<file path="config.mk">
export PLATFORM = asap7
export DESIGN_NAME = pc_seq_ctrl_flat
export DESIGN_NICKNAME = d
export VERILOG_FILES = /design/src/rtl/pc_seq_ctrl_if.sv /design/src/rtl/pc_seq_ctrl.sv /design/src/flat_wrapper.sv
export SDC_FILE = /design/constraint.sdc
export NUM_CORES = 1
export LEC_CHECK = 0
export ABC_AREA = 1
export BUFFER_PORTS_ARGS = -buffer_cell BUFx4_ASAP7_75t_R
export CAP_MARGIN = 20
export CORE_MARGIN = 2
export CORE_UTILIZATION = 60
export CORNER = TC
export DETAILED_ROUTE_END_ITERATION = 8
export GPL_ROUTABILITY_DRIVEN = 0
export GPL_TIMING_DRIVEN = 0
export PLACE_DENSITY = 0.89
export SETUP_SLACK_MARGIN = 50.0
export SLEW_MARGIN = 30
export SYNTH_ARGS = -nofsm -noshare
export SYNTH_HDL_FRONTEND = slang
export SYNTH_SLANG_ARGS = --single-unit
</file>
<file path="constraint.sdc">
# times in ps, capacitances in fF
create_clock -name clk -period 980 [get_ports clk]
set_input_delay 98 -clock clk [delete_from_list [all_inputs] [get_ports clk]]
set_output_delay 98 -clock clk [all_outputs]
set_load 1 [all_outputs]
</file>
<file path="src/rtl/pc_seq_ctrl_if.sv">
// Instruction-memory fetch bus between the sequencer (master) and memory (slave).
interface pc_seq_ctrl_if;
  logic        imem_req;
  logic [31:0] imem_addr;
  logic        imem_ack;
  logic [31:0] imem_rdata;

  modport master (output imem_req, imem_addr, input imem_ack, imem_rdata);
  modport slave  (input imem_req, imem_addr, output imem_ack, imem_rdata);
endinterface

</file>
<file path="src/rtl/pc_seq_ctrl.sv">
// PC sequencer: fetch / execute FSM with jump, branch, halt and fetch-timeout handling.
module pc_seq_ctrl #(
  parameter logic [31:0] RESET_PC = 32'h0000_0000,
  parameter int          MAX_WAIT = 15
) (
  input  logic                 clk,
  input  logic                 rst,
  input  logic                 run,
  input  logic                 halt,
  pc_seq_ctrl_if.master        imem,
  output logic [31:0]          instr,
  output logic                 instr_valid,
  input  logic                 exec_done,
  input  logic                 j_en,
  input  logic                 bgtz_en,
  input  logic                 br_taken,
  input  logic [16:0]          offset,
  output logic [31:0]          pc,
  output logic [2:0]           state,
  output logic                 err
);

  localparam int WW = $clog2(MAX_WAIT + 1);

  typedef enum logic [2:0] {
    S_IDLE  = 3'd0,
    S_FETCH = 3'd1,
    S_EXEC  = 3'd2,
    S_HALT  = 3'd3,
    S_ERR   = 3'd4
  } state_e;

  state_e        state_q, state_d;
  logic [31:0]   pc_q, pc_d;
  logic [31:0]   instr_q, instr_d;
  logic          vld_q, vld_d;
  logic [WW-1:0] wait_q, wait_d;
  logic [31:0]   pc_next;

  // Jump replaces the low 17 bits; branch is pc-relative with a signed field.
  always_comb begin
    if (j_en)
      pc_next = {pc_q[31:17], offset};
    else if (bgtz_en && br_taken)
      pc_next = pc_q + {{15{offset[16]}}, offset};
    else
      pc_next = pc_q + 32'd1;
  end

  always_comb begin
    state_d = state_q;
    pc_d    = pc_q;
    instr_d = instr_q;
    vld_d   = 1'b0;
    wait_d  = wait_q;
    case (state_q)
      S_IDLE: if (run) begin
        state_d = S_FETCH;
        wait_d  = '0;
      end
      S_FETCH: begin
        if (imem.imem_ack) begin
          instr_d = imem.imem_rdata;
          vld_d   = 1'b1;
          state_d = S_EXEC;
          wait_d  = '0;
        end else if (wait_q == WW'(MAX_WAIT - 1)) begin
          state_d = S_ERR;
        end else begin
          wait_d  = wait_q + 1'b1;
        end
      end
      S_EXEC: if (exec_done) begin
        pc_d    = pc_next;
        state_d = halt ? S_HALT : S_FETCH;
        wait_d  = '0;
      end
      S_HALT: if (run) begin
        state_d = S_FETCH;
        wait_d  = '0;
      end
      S_ERR:   state_d = S_ERR;
      default: state_d = S_IDLE;
    endcase
  end

  always_ff @(posedge clk) begin
    if (rst) begin
      state_q <= S_IDLE;
      pc_q    <= RESET_PC;
      instr_q <= '0;
      vld_q   <= 1'b0;
      wait_q  <= '0;
    end else begin
      state_q <= state_d;
      pc_q    <= pc_d;
      instr_q <= instr_d;
      vld_q   <= vld_d;
      wait_q  <= wait_d;
    end
  end

  assign imem.imem_req  = (state_q == S_FETCH);
  assign imem.imem_addr = pc_q;
  assign instr          = instr_q;
  assign instr_valid    = vld_q;
  assign pc             = pc_q;
  assign state          = state_q;
  assign err            = (state_q == S_ERR);

endmodule

</file>
<file path="src/flat_wrapper.sv">
// flat-port wrapper written by rule: the top's interface ports become plain ports
module pc_seq_ctrl_flat 
#(
  parameter logic [31:0] RESET_PC = 32'h0000_0000,
  parameter int          MAX_WAIT = 15
)
  (clk, rst, run, halt, instr, instr_valid, exec_done, j_en, bgtz_en, br_taken, offset, pc, state, err, imem_imem_req, imem_imem_addr, imem_imem_ack, imem_imem_rdata);
  pc_seq_ctrl_if imem_i ();
  input  logic clk;
  input  logic rst;
  input  logic run;
  input  logic halt;
  output logic [31:0] instr;
  output logic instr_valid;
  input  logic exec_done;
  input  logic j_en;
  input  logic bgtz_en;
  input  logic br_taken;
  input  logic [16:0] offset;
  output logic [31:0] pc;
  output logic [2:0] state;
  output logic err;
  output wire logic [$bits(imem_i.imem_req)-1:0] imem_imem_req;
  output wire logic [$bits(imem_i.imem_addr)-1:0] imem_imem_addr;
  input wire logic [$bits(imem_i.imem_ack)-1:0] imem_imem_ack;
  input wire logic [$bits(imem_i.imem_rdata)-1:0] imem_imem_rdata;
  assign imem_imem_req = imem_i.imem_req;
  assign imem_imem_addr = imem_i.imem_addr;
  assign imem_i.imem_ack = imem_imem_ack;
  assign imem_i.imem_rdata = imem_imem_rdata;
  pc_seq_ctrl #(.RESET_PC(RESET_PC), .MAX_WAIT(MAX_WAIT)) u_core (.clk(clk), .rst(rst), .run(run), .halt(halt), .imem(imem_i), .instr(instr), .instr_valid(instr_valid), .exec_done(exec_done), .j_en(j_en), .bgtz_en(bgtz_en), .br_taken(br_taken), .offset(offset), .pc(pc), .state(state), .err(err));
endmodule
</file>
==> results.md <==
- DRC viols: 0
- Endpoints failing hold: 0
- LEAKAGE: 123.2 nW
- Worst EP required: just over 1000 ps
- Synth Net Count: ~1,000
- Critical path type: input pin to flip-flop
- DR iter-0 viols: roughly 180
- Effective utilization at floorplan: 0.6196
- Diode count: 0
- Clk sinks: just over 70
- Critical path's top delay family: simple AND/OR/NAND/NOR gates
- Die width: between 15 and 20 um
- Slew @ Worst Pin: 90.77 ps
- Antenna viol nets, final: 0
- Worst Path Buf+Inv: 2
- Reg2Reg Capture Point: u_core.imem.imem_addr[24]$_SDFFE_PP0P_
- Synth Register Bits: just over 70
- Syn avg cell area: around 0.11 um^2
- CP dominant cell by count: NAND2x1
- Slew Limit Fails: 0
- Nets: 1,141
- Area Growth Syn to Fin: 20.49%
- Hold WC Path Type: flip-flop to flip-flop
- Fin crit share: 0.3934
- Die height: ~17 um
- CP max stage cell: FAx1
- Delay of the slowest critical-path stage: 52 ps
- Yosys cell types: 31
- Critical Path Start Type: input pin
- RSZ-0062 raised after global routing: false
- Synth warnings: 1
- Crit-path max FO: 4
- FP Rows: 47
- R2r startpoint: u_core.imem.imem_addr[0]$_SDFFE_PP0P_
- PortBufs: 157
- Critical Path Start: br_taken
- Vias in the first global route: between 7,000 and 8,000
- Simple-gate share of the synthesized area: 0.2580
- Reg clk slew, reported paths: around 26 ps
- Syn Inst Count: 914
- Adder-Cell Fraction of Synth Area: 0.002003
- PostCTS Resize Cnt: 0
- CP endpoint kind: flip-flop
- XOR/XNOR Fraction of Synth Area: 0.08342
- CP arrival: 437 ps
- R2R setup slack: between 600 and 700 ps
- WHS Path Cells: 1
- Io pins: 160
- Total global routing track utilization: 0.1043
- GR Overflow Total: 0
- Post-synthesis sequential area ratio: 0.2060
- Post-synthesis compound-gate area fraction: 0.3249
- Peak supply drop: approximately 1.3 mV
- F_max: between 2000 and 3000 MHz
- Clk Latency, worst-skew pair: 67 ps
- Routed wire per std cell: approximately 2.1 um
- Async SR Flop Fraction: 0
- Depth of the worst register-to-register path: 11
- TritonCTS Buffers: 9
- Setup_tns: 0 ps
- Max-slew headroom: 0.7163
- Worst-path cell chain: BUFx4 -> AND2x2 -> NAND2x1 -> NAND2x1 -> FAx1 -> INVx1 -> NOR2x1 -> AOI21x1 -> OAI21x1 -> NAND3x1 -> NAND2x1 -> XOR2x2 -> AOI21x1
- Tmin final: 385.5 ps
- # setup viols final: 0
- Outcome: complete, no violations
- Mapped Area: slightly above 100 um^2
- Clock buffer depth: 2
- Clk_skew: about 4.9 ps
- First-pass GRT wire length: ~3900 um
- Largest family of logic cells by synthesized area: compound AO/OA/AOI/OAI gates
- H-tree Lvls: 3
- CTS tree: built
- Final Power: between 0.3 and 0.4 mW
- Levels on crit path: 13
- Die area: roughly 290 um^2
- Most used flip-flop cell after synthesis: DFFHQNx1
- Power Dens Cells: between 3000 and 4000 nW/um^2
- Share of cells above drive strength 1: 0.3689
- Routed vias/inst: ~7
- Largest net degree at the start of global routing: 16
- MaxCap Viol Count: 0
- First-pass iteration count of the detailed router: 4
- DP HPWL: about 2100 um
- Core footprint: between 150 and 200 um^2
- Root buf cell: BUFx4
- Critical Path End: u_core.imem.imem_addr[24]$_SDFFE_PP0P_
- Vias: 8,215
- Routed WL: around 2500 um
- Hold buffers post-CTS: 0
- Setup Fix Bufs, Post-CTS: 0
-- layout make-up --
| type | count | area [um^2] |
|---|---|---|
| clock buffer | 9 | 0.9185 |
| clock inverter | 7 | 1.196 |
| multi-input combinational | 610 | 68.10 |
| sequential | 72 | 21.00 |
| timing repair buffer | 157 | 16.02 |
| tap | 94 | 2.741 |
| inverter | 167 | 7.377 |
| fill | 874 | 41.68 |
| buffer | 65 | 5.424 |
-- per-stage QoR --
step	util	std cells	hold WS [ps]	setup WS (ps)	area, um^2
6_report	0.7465	1181	58.42	594.5	122.8
5_1_grt	0.7465	1181	59.51	586.4	122.8
4_1_cts	0.7465	1181	58.84	598.4	122.8
3_5_place_dp	0.7337	1165	58.25	525.1	120.7
3_3_place_gp	0.7337	1165	58.72	525.3	120.7
2_1_floorplan	-	914	56.40	564.1	101.9
-- per-layer routing --
layer / GRT usage / share of wire / routed length (um)
M2: 0.2129 / 0.33 / 811
M3: 0.2103 / 0.48 / 1182
M4: 0.05220 / 0.15 / 375
M5: 0.03242 / 0.047 / 116
M6: 0 / 0 / 0
M7: 0 / 0 / 0
-- Yosys cell counts (2+ instances only) --
library cell | instances | area (um^2)
INVx1 | 162 | 7.086
NAND2x1 | 105 | 9.185
AOI21x1 | 104 | 12.13
NOR2x1 | 79 | 6.911
DFFHQNx1 | 72 | 21.00
OAI21x1 | 71 | 8.281
AO21x1 | 59 | 5.161
BUFx2 | 58 | 4.228
XOR2x2 | 53 | 8.500
OA211x2 | 37 | 4.316
OA21x2 | 18 | 1.837
AND2x2 | 17 | 1.487
NAND3x1 | 13 | 2.085
NAND2x2 | 12 | 1.750
NOR2x2 | 12 | 1.750
AND3x1 | 6 | 0.5249
INVx2 | 5 | 0.2916
BUFx6f | 4 | 0.5832
NAND3x2 | 4 | 1.166
AOI211x1 | 3 | 0.5249
AOI221x1 | 3 | 0.6124
NOR3x1 | 3 | 0.4811
OR2x2 | 3 | 0.2624
AND3x4 | 2 | 0.4082
BUFx12f | 2 | 0.5249
OR3x1 | 2 | 0.1750
-- cells in the final DEF (no fill, tap or decap), types with 4 or more instances in the layout --
cell / netlist / routed
NAND3x2: 4 / 4
NAND2x2: 12 / 12
AOI21x1: 104 / 104
AND3x1: 6 / 6
NAND2x1: 105 / 105
AND2x2: 17 / 17
DFFHQNx1: 72 / 72
NAND3x1: 13 / 13
BUFx6f: 4 / 4
NOR2x1: 79 / 79
INVx2: 5 / 5
XOR2x2: 53 / 53
OAI21x1: 71 / 71
OA21x2: 18 / 18
OA211x2: 37 / 37
NOR2x2: 12 / 12
AO21x1: 59 / 59
BUFx2: 58 / 58
INVx1: 162 / 162
BUFx4: 0 / 166
-- state kept, by name, summed over array words and instances, names as in the netlist --
register	cells
u_core.imem.imem_addr	32
u_core.instr	32
u_core.instr_valid	1
u_core.state	3
u_core.wait_q	4
-- power by group --
group	switching (mW)	total, mW	internal (mW)	leakage (nW)
Clock	0.0393	0.0609	0.0216	2.04
Combinational	0.0939	0.194	0.100	105
Sequential	0.0162	0.135	0.119	15.9
Total	0.149	0.390	0.241	123
-- kinds of logic (layout without fill, tap and decap cells) --
kind of cell	after synthesis	count (layout)
flops	72	72
xor+xnor	53	53
simple gates	259	259
buf+inv	232	405
compound gates	297	297
fa+ha+maj	1	1
-- how the worst min path moves through the flow --
stage                             startpoint  slack, ps                            end
2_1_floorplan  u_core.wait_q[2]$_SDFFE_PP0P_         56  u_core.wait_q[2]$_SDFFE_PP0P_
3_3_place_gp   u_core.wait_q[2]$_SDFFE_PP0P_         59  u_core.wait_q[2]$_SDFFE_PP0P_
3_5_place_dp   u_core.wait_q[2]$_SDFFE_PP0P_         58  u_core.wait_q[2]$_SDFFE_PP0P_
4_1_cts        u_core.wait_q[2]$_SDFFE_PP0P_         59  u_core.wait_q[2]$_SDFFE_PP0P_
5_1_grt                   imem_imem_rdata[2]         60   u_core.instr[2]$_SDFFE_PP0P_
6_report       u_core.wait_q[2]$_SDFFE_PP0P_         58  u_core.wait_q[2]$_SDFFE_PP0P_
No activity file was read; power rests on OpenSTA's default activity.
